File: src/rtl/tick_scheduler_if.sv
`default_nettype none
// ============================================================================
//  Module   : tick_scheduler_if
//  Purpose  : Config request bundle for tick_scheduler. The master issues
//             one channel reprogram request at a time, and the slave
//             (the scheduler) reports ready and bad-channel errors.
//  Revision : 1.0  initial release
// ============================================================================
interface tick_scheduler_if #(
    parameter int CNT_W = 32
);
    logic             cfg_valid;
    logic             cfg_ready;
    logic [2:0]       cfg_ch;
    logic [CNT_W-1:0] cfg_div;
    logic             cfg_en;
    logic             cfg_err;

    modport master (
        output cfg_valid, cfg_ch, cfg_div, cfg_en,
        input  cfg_ready, cfg_err
    );

    modport slave (
        input  cfg_valid, cfg_ch, cfg_div, cfg_en,
        output cfg_ready, cfg_err
    );
endinterface
`default_nettype wire

File: src/rtl/tick_scheduler.sv
`default_nettype none
// ============================================================================
//  Module   : tick_scheduler
//  Purpose  : CH independent half-period clock dividers with per-channel
//             rising-edge tick strobes. A config request is held pending and
//             applied at the end of the target channel's high phase, or at
//             once if that channel is disabled, so the divided clock never
//             glitches.
//  Options  : TICK_SCHED_SYNC_EN adds the sync_all input. It realigns all
//             enabled channels and forces any pending config to apply.
//  Revision : 1.0  initial release
// ============================================================================
module tick_scheduler #(
    parameter int CH          = 4,
    parameter int CNT_W       = 32,
    parameter int DEFAULT_DIV = 20
) (
    input  logic          I_CLK,
    input  logic          Rst,
`ifdef TICK_SCHED_SYNC_EN
    input  logic          sync_all,
`endif
    tick_scheduler_if.slave cfg,
    output logic [CH-1:0] O_CLK,
    output logic [CH-1:0] tick,
    output logic          busy
);

    localparam logic [3:0]       CH_LIM  = 4'(CH);
    localparam logic [CNT_W-1:0] DIV_RST = CNT_W'(DEFAULT_DIV);
    localparam logic [CNT_W-1:0] ONE     = CNT_W'(1);

    typedef enum logic [0:0] {
        ST_IDLE = 1'b0,
        ST_WAIT = 1'b1
    } state_t;

    state_t           state_q;
    logic             ready_q;
    logic             err_q;
    logic             busy_q;
    logic [2:0]       pend_ch_q;
    logic [CNT_W-1:0] pend_div_q;
    logic             pend_en_q;

    logic [CH-1:0]    apply_hit;
    logic             apply_any;
    logic             sync_w;

`ifdef TICK_SCHED_SYNC_EN
    assign sync_w = sync_all;
`else
    assign sync_w = 1'b0;
`endif

    assign apply_any     = |apply_hit;
    assign cfg.cfg_ready = ready_q;
    assign cfg.cfg_err   = err_q;
    assign busy          = busy_q;

    for (genvar i = 0; i < CH; i++) begin : g_ch
        logic [CNT_W-1:0] cnt_q, cnt_d;
        logic [CNT_W-1:0] div_q, div_d;
        logic             en_q, en_d;
        logic             o_clk_q, o_clk_d;
        logic             tick_q, tick_d;
        logic [CNT_W-1:0] half_w;
        logic             at_end_w;

        // Half period; clamped so divisors 0, 1 and 2 all toggle every cycle
        always_comb begin
            half_w = div_q >> 1;
            if (half_w == '0) begin
                half_w = ONE;
            end
        end

        assign at_end_w = (cnt_q == half_w - ONE);

        // Pending config lands here when disabled or at the end of the high phase
        assign apply_hit[i] = (state_q == ST_WAIT) && (pend_ch_q == 3'(i)) &&
                              (!en_q || (o_clk_q && at_end_w) || sync_w);

        // Divider next state: apply > realign > disabled > normal count
        always_comb begin
            cnt_d   = cnt_q;
            div_d   = div_q;
            en_d    = en_q;
            o_clk_d = o_clk_q;
            tick_d  = 1'b0;
            if (apply_hit[i]) begin
                div_d   = pend_div_q;
                en_d    = pend_en_q;
                cnt_d   = '0;
                o_clk_d = 1'b0;
            end else if (sync_w || !en_q) begin
                cnt_d   = '0;
                o_clk_d = 1'b0;
            end else if (at_end_w) begin
                cnt_d   = '0;
                o_clk_d = ~o_clk_q;
                tick_d  = ~o_clk_q;
            end else begin
                cnt_d   = cnt_q + ONE;
            end
        end

        // Divider state registers
        always_ff @(posedge I_CLK) begin
            if (Rst) begin
                cnt_q   <= '0;
                div_q   <= DIV_RST;
                en_q    <= 1'b1;
                o_clk_q <= 1'b0;
                tick_q  <= 1'b0;
            end else begin
                cnt_q   <= cnt_d;
                div_q   <= div_d;
                en_q    <= en_d;
                o_clk_q <= o_clk_d;
                tick_q  <= tick_d;
            end
        end

        assign O_CLK[i] = o_clk_q;
        assign tick[i]  = tick_q;
    end

    // Config FSM: accept in IDLE, hold in WAIT until the target channel applies
    always_ff @(posedge I_CLK) begin
        if (Rst) begin
            state_q    <= ST_IDLE;
            ready_q    <= 1'b1;
            busy_q     <= 1'b0;
            err_q      <= 1'b0;
            pend_ch_q  <= '0;
            pend_div_q <= '0;
            pend_en_q  <= 1'b0;
        end else begin
            err_q <= 1'b0;
            case (state_q)
                ST_IDLE: begin
                    if (cfg.cfg_valid && ready_q) begin
                        pend_ch_q  <= cfg.cfg_ch;
                        pend_div_q <= cfg.cfg_div;
                        pend_en_q  <= cfg.cfg_en;
                        if ({1'b0, cfg.cfg_ch} >= CH_LIM) begin
                            err_q <= 1'b1;
                        end else begin
                            state_q <= ST_WAIT;
                            ready_q <= 1'b0;
                            busy_q  <= 1'b1;
                        end
                    end
                end
                ST_WAIT: begin
                    if (apply_any) begin
                        state_q <= ST_IDLE;
                        ready_q <= 1'b1;
                        busy_q  <= 1'b0;
                    end
                end
                default: begin
                    state_q <= ST_IDLE;
                    ready_q <= 1'b1;
                    busy_q  <= 1'b0;
                end
            endcase
        end
    end

endmodule
`default_nettype wire
File: src/flat_wrapper.sv
// flat-port wrapper written by rule: the top's interface ports become plain ports
module tick_scheduler_flat 
#(
    parameter int CH          = 4,
    parameter int CNT_W       = 32,
    parameter int DEFAULT_DIV = 20
)
  (I_CLK, Rst, O_CLK, tick, busy, cfg_cfg_valid, cfg_cfg_ch, cfg_cfg_div, cfg_cfg_en, cfg_cfg_ready, cfg_cfg_err);
  tick_scheduler_if #(.CNT_W(CNT_W)) cfg_i ();
  input  logic I_CLK;
  input  logic Rst;
  output logic [CH-1:0] O_CLK;
  output logic [CH-1:0] tick;
  output logic busy;
  input wire logic [$bits(cfg_i.cfg_valid)-1:0] cfg_cfg_valid;
  input wire logic [$bits(cfg_i.cfg_ch)-1:0] cfg_cfg_ch;
  input wire logic [$bits(cfg_i.cfg_div)-1:0] cfg_cfg_div;
  input wire logic [$bits(cfg_i.cfg_en)-1:0] cfg_cfg_en;
  output wire logic [$bits(cfg_i.cfg_ready)-1:0] cfg_cfg_ready;
  output wire logic [$bits(cfg_i.cfg_err)-1:0] cfg_cfg_err;
  assign cfg_i.cfg_valid = cfg_cfg_valid;
  assign cfg_i.cfg_ch = cfg_cfg_ch;
  assign cfg_i.cfg_div = cfg_cfg_div;
  assign cfg_i.cfg_en = cfg_cfg_en;
  assign cfg_cfg_ready = cfg_i.cfg_ready;
  assign cfg_cfg_err = cfg_i.cfg_err;
  tick_scheduler #(.CH(CH), .CNT_W(CNT_W), .DEFAULT_DIV(DEFAULT_DIV)) u_core (.I_CLK(I_CLK), .Rst(Rst), .cfg(cfg_i), .O_CLK(O_CLK), .tick(tick), .busy(busy));
endmodule
File: config.mk
export PLATFORM = asap7
export DESIGN_NAME = tick_scheduler_flat
export DESIGN_NICKNAME = d
export VERILOG_FILES = /design/src/rtl/tick_scheduler_if.sv /design/src/rtl/tick_scheduler.sv /design/src/flat_wrapper.sv
export SDC_FILE = /design/constraint.sdc
export NUM_CORES = 1
export LEC_CHECK = 0
export BUFFER_PORTS_ARGS = -buffer_cell BUFx2_ASAP7_75t_R
export CORE_MARGIN = 1
export CORE_UTILIZATION = 60
export CORNER = TC
export DETAILED_ROUTE_END_ITERATION = 16
export GPL_TIMING_DRIVEN = 1
export HOLD_SLACK_MARGIN = 12.0
export PLACE_DENSITY = 0.9
export RECOVER_POWER = 100
export SLEW_MARGIN = 20
export SYNTH_ARGS = -nofsm -noshare
export SYNTH_HDL_FRONTEND = slang
export SYNTH_SLANG_ARGS = --single-unit
File: constraint.sdc
# times in ps, capacitances in fF
create_clock -name I_CLK -period 715 [get_ports I_CLK]
set_input_delay 143 -clock I_CLK [delete_from_list [all_inputs] [get_ports I_CLK]]
set_output_delay 143 -clock I_CLK [all_outputs]
set_load 2 [all_outputs]
* Word-level counts from Yosys, hierarchy flattened *
Index checks and enable logic that the tools add are counted.
Widths: inputs -> output; s select.

cells by class
  order comparisons = 1
  bitwise logic cells = 14
  reduce and logical (&&, ||, !) cells = 42
  add/subtract/negate cells = 8
  eq/ne operators = 10
  multiplexer cells = 17

operators with widths
  kind                   number
  $add 32x1->32 const B  4
  $eq 32x32->1           4
  $logic_not 32->1       4
  $sub 31x1->32 const B  4
  $mux 31                4
  $reduce_or 4->1        9
  $reduce_or 3->1        5
  $not 1->1              14
  $logic_and 1x1->1      13
  $mux 1                 10
  $eq 3x2->1 const B     2
  $pmux 1 s2             3
  $logic_not 1->1        4
  $logic_or 1x1->1       4
  $ne 2x2->1 const B     2
  $eq 3x1->1 const B     1
  $ge 3x3->1 const B     1
  $logic_not 3->1        1
  $reduce_and 3->1       1
  $ne 2x1->1 const B     1
  $reduce_and 2->1       1

storage, ports and cells
  register bits = 308
  input port bits = 39
  output and inout bits = 11

* Depth between registers and ports, before layout *
Gate-level depths: netlist of the first run.

  depth after elaboration = 10
  depth in mapped cells = 15
  mapped depth without buffers = 11

* Least setup slack after synthesis of the first run *
Ideal clock, no wire load.

  path kind = reg2reg
  start = register u_core.g_ch[1].cnt_q[2]
  end = register u_core.g_ch[1].cnt_q[31]
  required time = 697.8 ps
  cell stages (with the launch flop) = 12
  library setup time = 17.2 ps
  path slack = 97.6 ps
  arrival time = 600.2 ps
  cell sequence = DFFHQNx1 -> OR5x1 -> OR5x1 -> OR4x1 -> OR5x1 -> OR5x1 -> OR5x1 -> OR3x1 -> OR4x1 -> OR2x2 -> XOR2x2 -> AND2x2

on the way
  longest elaborated chain between the ends = 5
  elaborated cells between the ends (all ways) = 6

RTL lines
  item                                                   RTL line               text
  start, declared                                        tick_scheduler.sv:62   logic [CNT_W-1:0] cnt_q, cnt_d;
  start signal, assigned                                 tick_scheduler.sv:117  cnt_q <= cnt_d;
  branches (longest 5 deep; another with $add 32x1->32)  -

Several ways; the timed one is not identified.
A chain may end at the register's enable or synchronous reset.

* Final worst setup path of the first run *
  start = register u_core.g_ch[2].div_q[19]
  end = register u_core.g_ch[2].div_q[31]

on the way
  longest elaborated chain between the ends = 7

RTL lines
  item                    RTL line               text
  start, declared         tick_scheduler.sv:63   logic [CNT_W-1:0] div_q, div_d;
  start signal, assigned  tick_scheduler.sv:118  div_q <= div_d;
  $logic_not 32->1        tick_scheduler.sv:73   if (half_w == '0) begin
  $mux 31 *               tick_scheduler.sv:73
  $sub 31x1->32 *         tick_scheduler.sv:78   assign at_end_w = (cnt_q == half_w - ONE);
  $eq 32x32->1 *          tick_scheduler.sv:78
  $logic_and 1x1->1 *     tick_scheduler.sv:82   (!en_q || (o_clk_q && at_end_w) || sync_w);
  $logic_or 1x1->1 *      tick_scheduler.sv:82
  $logic_and 1x1->1 *     tick_scheduler.sv:81   assign apply_hit[i] = (state_q == ST_WAIT) && (pend_ch_q == 3'(i)) &&

Every way passes the cells marked *; elsewhere a longest branch is shown, timed or not.

==> flow_summary.json, run 1 <==
{
  "rsz0062_at_grt": "no",
  "fin_skew_ps": 7.06,
  "grt_overflow": 0,
  "cp_max_fo": 36,
  "port_buffers": 48,
  "grt_usage_pct": 11.5,
  "slew_headroom_pct": 1.99,
  "power.share.switching_pct": 22.1,
  "synth_area_leader_cell": "DFFHQNx1",
  "hold_viol": 0,
  "clkSlewWorstSetupHoldPaths_ps": 15,
  "drt_wl_total_mm": 4.86,
  "initial_core_util_pct": 61.0,
  "num_rows": 74,
  "final_common_cell": "DFFHQNx1",
  "min_period_ps": 660,
  "avgSynthCellArea_um2": 0.132,
  "endpoint_kind": "register",
  "pwr-share-comb_pct": 5.8,
  "wl_m3_mm": 2.41,
  "antenna_cells": 0,
  "via_per_inst": 8.41,
  "p_sw_uw": 212,
  "drive_above_1_share_pct": 34.5,
  "htreeDepth": 2,
  "cts-resized-gates": 0,
  "root_buffer": "BUFx4",
  "arrival_ps": 744,
  "ant_nets": 0,
  "synthFlopType": "DFFHQNx1",
  "grt_pass1_vias": 15317,
  "cts_tree": "built",
  "die_area_um2": 496,
  "worst_pin_slew_ps": 314,
  "cts_buffer_depth": 3,
  "max_freq_mhz": 1510,
  "synthDistinctLibCells": 30,
  "seqPwrFrac_pct": 54.2,
  "ys_seq_area_share_pct": 35.8,
  "grt_max_degree": 92,
  "critPathKind": "register to register",
  "drc": 0,
  "clk_latency_ps": 97,
  "setup_slack_ps": 54.7,
  "dieWidth_um": 22.3,
  "worstHoldPathType": "register to register",
  "hold_buffers": 0,
  "p_leak_uw": 0.270,
  "syn-instance-count": 1872,
  "cp.required_ps": 799,
  "async_reset_ff_share_pct": 0,
  "power_frac_clock_pct": 39.9,
  "n_fill_cell": 1886,
  "peakVddDrop_mv": 1.56,
  "syn2layout_area_growth_pct": 3.82,
  "p_per_area_nw_per_um2": 3760,
  "drt-pass1-iter-count": 4,
  "die_y_um": 22.3,
  "yosysTopAreaCellShare_pct": 35.8,
  "cts_setup_buffers": 0,
  "dp_hpwl_mm": 3.54,
  "ys_warn_count": 1,
  "boundaryPins": 50,
  "final-max-slew-violation-count": 0,
  "final_cell_mix": "303 x DFFHQNx1, 259 x NAND2x1, 189 x AND3x1, 167 x OA211x2, 111 x XNOR2x2",
  "wl_per_cell_um": 2.39,
  "status": "completed",
  "fin_tns_setup_ps": 0,
  "finalSetupViolCount": 0,
  "cts_buffers": 36,
  "drt_iter0_markers": 520,
  "grt_pass1_wl_mm": 7.66,
  "synth_nets": 1911,
  "gp_congestion": 0.600,
  "p_int_uw": 751,
  "finalCritPeriodShare_pct": 92.4,
  "wl_m4_um": 584,
  "clock-sinks": 303,
  "synth_area_leaders": "DFFHQNx1 36%, NAND2x1 9.2%, OA211x2 7.9%, XNOR2x2 7.2%, AND3x1 6.7%",
  "dp_slack_ps": 63.5,
  "vias": 17102,
  "m2_length_mm": 1.77,
  "cap_violations": 0,
  "nets": 1904,
  "start_kind": "register",
  "core-area_um2": 405,
  "synth_area_um2": 247,
  "synth_seq_cells": 303
}
## layer usage
metal / share of wire [%] / global-route usage (%)
M3: 50 / 23.5
M4: 12 / 2.62
M2: 36 / 27.5
M5: 2.1 / 2.31
M7: 0 / 0
M6: 0 / 0
## kinds of logic (layout without fill, tap and decap cells)
kind of cell / after synthesis / after routing / share of synthesized area (%)
xor+xnor: 196 / 196 / 12.7
buf+inv: 201 / 215 / 4.82
fa+ha+maj: 1 / 1 / 0.0532
compound gates: 306 / 306 / 14.1
flops: 303 / 303 / 35.8
simple gates: 865 / 865 / 32.5
## worst max-delay path, cell delays in order, from the launching register on
cell and delay, ps:
DFFHQNx1 80, AND4x1 48, AND5x1 75, NAND3x1 54, AND3x1 41, XNOR2x2 32
AND4x1 28, AND5x1 45, AND5x1 49, OAI21x1 37, BUFx2 79, NAND2x1 29
OA211x2 31
## final cells by class
type,count,area [µm²],share of cell area [%]
clock buffers,58,8.30,3.24
clock inverters,1,0.0729,0.0285
inverters,95,4.16,1.62
multi-input cells,1368,147,57.2
flip-flops and latches,303,88.4,34.5
well taps,148,4.32,1.68
repair buffers,61,4.46,1.74
## synthesized netlist by cell type (39+ instances only)
master / n
XOR2x2: 85
AND4x1: 98
OR2x2: 79
OR3x1: 67
AND3x1: 189
BUFx2: 106
INVx1: 95
AND5x1: 39
OA211x2: 167
NAND2x1: 259
AO21x1: 57
AND2x2: 70
DFFHQNx1: 303
XNOR2x2: 111
## through the flow
step | power, µW | hold WS, ps | util (%) | instance area, µm² | cells
2_1_floorplan | 582 | 50.5 | - | 247 | 1872
3_3_place_gp | 593 | 51.8 | 61.4 | 248 | 1975
3_5_place_dp | 594 | 52.1 | 61.4 | 248 | 1975
4_1_cts | 964 | 52.8 | 63.5 | 257 | 2034
5_1_grt | 983 | 56.5 | 63.3 | 256 | 2034
6_report | 963 | 53.5 | 63.3 | 256 | 2034
## sequential cells by signal (all words and copies together), names as in the netlist, 3 cells and up
signal               flops
u_core.g_ch.tick_q       4
u_core.pend_div_q       31
u_core.g_ch.o_clk_q      4
u_core.g_ch.div_q      124
u_core.g_ch.en_q         4
u_core.pend_ch_q         3
u_core.g_ch.cnt_q      128
## power by group through the flow
stage,Clock (µW),Sequential (µW),Combinational (µW)
6_report,385,522,56.3
5_1_grt,403,522,58.1
4_1_cts,386,523,55.8
3_5_place_dp,0,539,55.6
3_3_place_gp,0,538,54.8
2_1_floorplan,0,536,46.1
## final timing paths
path	from	end	slack, ps	cells after the start
worst min-delay path	u_core.state_q	u_core.state_q	53	1
worst max-delay path	u_core.g_ch[2].div_q[19]	u_core.g_ch[2].div_q[31]	55	12
worst min register to register	u_core.state_q	u_core.state_q	53	1
worst max register to register	u_core.g_ch[2].div_q[19]	u_core.g_ch[2].div_q[31]	55	12
Note: power is estimated with default switching activity, not from simulation.
==> run 2, diff against run 1 <==
--- a/config.mk
+++ b/config.mk
@@ -5,6 +5,7 @@
 export SDC_FILE = /design/constraint.sdc
 export NUM_CORES = 1
 export LEC_CHECK = 0
+export ABC_AREA = 1
 export BUFFER_PORTS_ARGS = -buffer_cell BUFx2_ASAP7_75t_R
 export CORE_MARGIN = 1
 export CORE_UTILIZATION = 60
==> run 2 against run 1 <==
Net effect:
- total power is 11% higher
- register-to-register slack gained 21 ps
- via count grew 13%
- hold slack worse by 4.0 ps
- synthesized cell count rose by 25%
- sequential power up 3%
- cell count grew 23%
==> flow_summary.json, run 2 <==
{
  "final_cell_mix": "306 x INVx1, 303 x DFFHQNx1, 276 x NAND2x1, 203 x NOR2x1, 158 x AOI21x1",
  "boundaryPins": 50,
  "grt_usage_pct": 11.7,
  "drt_iter0_markers": 378,
  "wl_per_cell_um": 2.24,
  "cap_violations": 0,
  "initial_core_util_pct": 60.6,
  "dieWidth_um": 23.8,
  "cts_buffers": 18,
  "die_area_um2": 564,
  "num_rows": 80,
  "synth_seq_cells": 303,
  "synth_nets": 2370,
  "drive_above_1_share_pct": 22.2,
  "root_buffer": "BUFx8",
  "status": "completed",
  "antenna_cells": 0,
  "peakVddDrop_mv": 2.98,
  "cp.required_ps": 781,
  "final-max-slew-violation-count": 0,
  "slew_headroom_pct": 26.8,
  "vias": 19241,
  "grt_overflow": 0,
  "avgSynthCellArea_um2": 0.122,
  "drt-pass1-iter-count": 4,
  "port_buffers": 48,
  "rrSetupSlack_ps": 76,
  "arrival_ps": 705,
  "ys_seq_area_share_pct": 31.1,
  "cts_buffer_depth": 3,
  "hold_end": "u_core.g_ch[1].div_q[3]",
  "core-area_um2": 469,
  "worstHoldPathType": "register to register",
  "cts_setup_buffers": 0,
  "critPathKind": "register to register",
  "synth_common_cells": "305 x INVx1, 303 x DFFHQNx1, 275 x NAND2x1",
  "grt_max_degree": 69,
  "dp_hpwl_mm": 4.37,
  "clock-sinks": 303,
  "p_leak_uw": 0.295,
  "worst_pin_slew_ps": 234,
  "endpoint_kind": "register",
  "synth_area_leaders": "DFFHQNx1 31%, NAND2x1 8.5%, XOR2x2 7.7%, AOI21x1 6.5%, NOR2x1 6.2%",
  "cp_max_fo": 34,
  "cts_tree": "built",
  "synth_area_leader_cell": "DFFHQNx1",
  "r2r-end": "u_core.state_q",
  "n_fill_cell": 2162,
  "synthDistinctLibCells": 39,
  "hold_depth": 1,
  "grt_pass1_vias": 17765,
  "dp_slack_ps": 111,
  "drc": 0,
  "finalCritPeriodShare_pct": 89.4,
  "cts-resized-gates": 0,
  "htreeDepth": 1,
  "via_per_inst": 7.71,
  "reg2regPathDepth": 18,
  "synth_area_um2": 284,
  "syn-instance-count": 2331,
  "grt_pass1_wl_mm": 8.70,
  "hold_viol": 0,
  "die_y_um": 23.8,
  "yosysTopAreaCellShare_pct": 31.1,
  "ant_nets": 0,
  "top_register": "u_core.g_ch.cnt_q",
  "synthFlopType": "DFFHQNx1",
  "hold_buffers": 0,
  "synth.most_common_cell": "INVx1",
  "dp.cells": 2462,
  "rsz0062_at_grt": "no",
  "drt_wl_total_mm": 5.60,
  "startpoint": "u_core.g_ch[3].div_q[18]",
  "async_reset_ff_share_pct": 0,
  "finalSetupViolCount": 0,
  "clkSlewWorstSetupHoldPaths_ps": 19,
  "p_per_area_nw_per_um2": 3650,
  "min_period_ps": 639,
  "start_kind": "register",
  "gp_congestion": 0.602,
  "nets": 2363,
  "ys_warn_count": 1,
  "worstReg2RegStart": "u_core.g_ch[3].div_q[18]",
  "syn2layout_area_growth_pct": 3.51,
  "fin_tns_setup_ps": 0,
  "fin_util_pct": 62.7,
  "setup_slack_ps": 75.5,
  "clk_latency_ps": 93,
  "fin_cells": 2496,
  "max_freq_mhz": 1560,
  "fin_skew_ps": 11.2,
  "largest_register_ffs": 128,
  "hold_start": "u_core.pend_div_q[3]",
  "final_common_cell": "INVx1",
  "reg_top3": "u_core.g_ch.cnt_q: 128 flops, u_core.g_ch.div_q: 124 flops, u_core.pend_div_q: 31 flops"
}
-- run 2: cell count changes in the layout (fill, tap and decap cells not counted), sizes merged, moves of 32 or more --
cell,before,now
AOI21,12,158
AO21,57,127
XNOR2,111,33
INV,96,315
OA21,14,135
XOR2,85,139
AND3,189,150
AND5,39,7
AND4,98,36
OR2,79,7
OA211,167,20
NOR2,17,206
OAI21,31,74
NAND3,13,67
-- run 2: per-layer routing --
metal / global-route usage (%) / wire [µm] / part of all wire (%) / up-vias
M5: 1.43 / 95 / 1.7 / 2
M3: 24.9 / 2860 / 51 / 1055
M4: 2.42 / 582 / 10 / 70
M7: 0 / 0 / 0 / -
M6: 0 / 0 / 0 / 0
M1: - / - / - / 7585
M2: 27.6 / 2060 / 37 / 10529
-- run 2: how the worst max path moves through the flow --
stage	end	slack, ps	depth (start not counted)
final	u_core.state_q	76	18
after CTS	u_core.g_ch[1].cnt_q[21]	112	17
after global routing	u_core.g_ch[1].en_q	55	18
after detailed placement	u_core.g_ch[1].cnt_q[21]	111	17
after floorplan	u_core.g_ch[1].div_q[23]	222	19
after global placement	u_core.g_ch[1].cnt_q[21]	122	16
-- run 2: worst max-delay path, stage by stage (launching register included) --
cell      delay (ps)
DFFHQNx1          79
NAND2x1           28
NOR2x1            22
NAND2x1           22
NOR2x1            33
AOI21x1           63
NAND3x1           46
INVx1             29
OAI21x1           14
NAND2x1           21
NOR2x1            18
NAND2x1           18
NOR3x1            19
NAND3x1           30
AOI21x1           19
BUFx2             61
AOI21x1           49
NAND3x1           19
AOI21x1           15
-- run 2: cells by family after synthesis --
family          share of synthesized area [%]
compound gates                           19.9
xor+xnor                                 9.72
buf+inv                                  7.40
flops                                    31.1
simple gates                             31.9
-- run 2: stage by stage --
step | hold WS [ps] | total power (µW) | instance area (µm²)
after CTS | 48.9 | 1070 | 294
after global routing | 49.6 | 1090 | 294
after global placement | 50.7 | 682 | 286
after floorplan | 50.3 | 663 | 284
final | 49.5 | 1070 | 294
after detailed placement | 52.0 | 684 | 286
-- run 2: report_power, final --
group	switching (µW)	internal, µW	total (µW)	leakage (µW)
Sequential	20.0	519	539	0.0666
Combinational	74.6	54.7	130	0.217
Clock	179	227	406	0.0122
Total	274	800	1070	0.295
-- run 2: area by class of cell --
| type | instances | area [µm²] | area share, % |
|---|---|---|---|
| Sequential cell | 303 | 88.4 | 30.0 |
| Tap cell | 160 | 4.67 | 1.59 |
| Clock inverter | 2 | 0.452 | 0.154 |
| Timing Repair Buffer | 60 | 4.65 | 1.58 |
| Inverter | 314 | 13.9 | 4.71 |
| Clock buffer | 30 | 7.68 | 2.61 |
| Multi-Input combinational cell | 1627 | 174 | 59.3 |
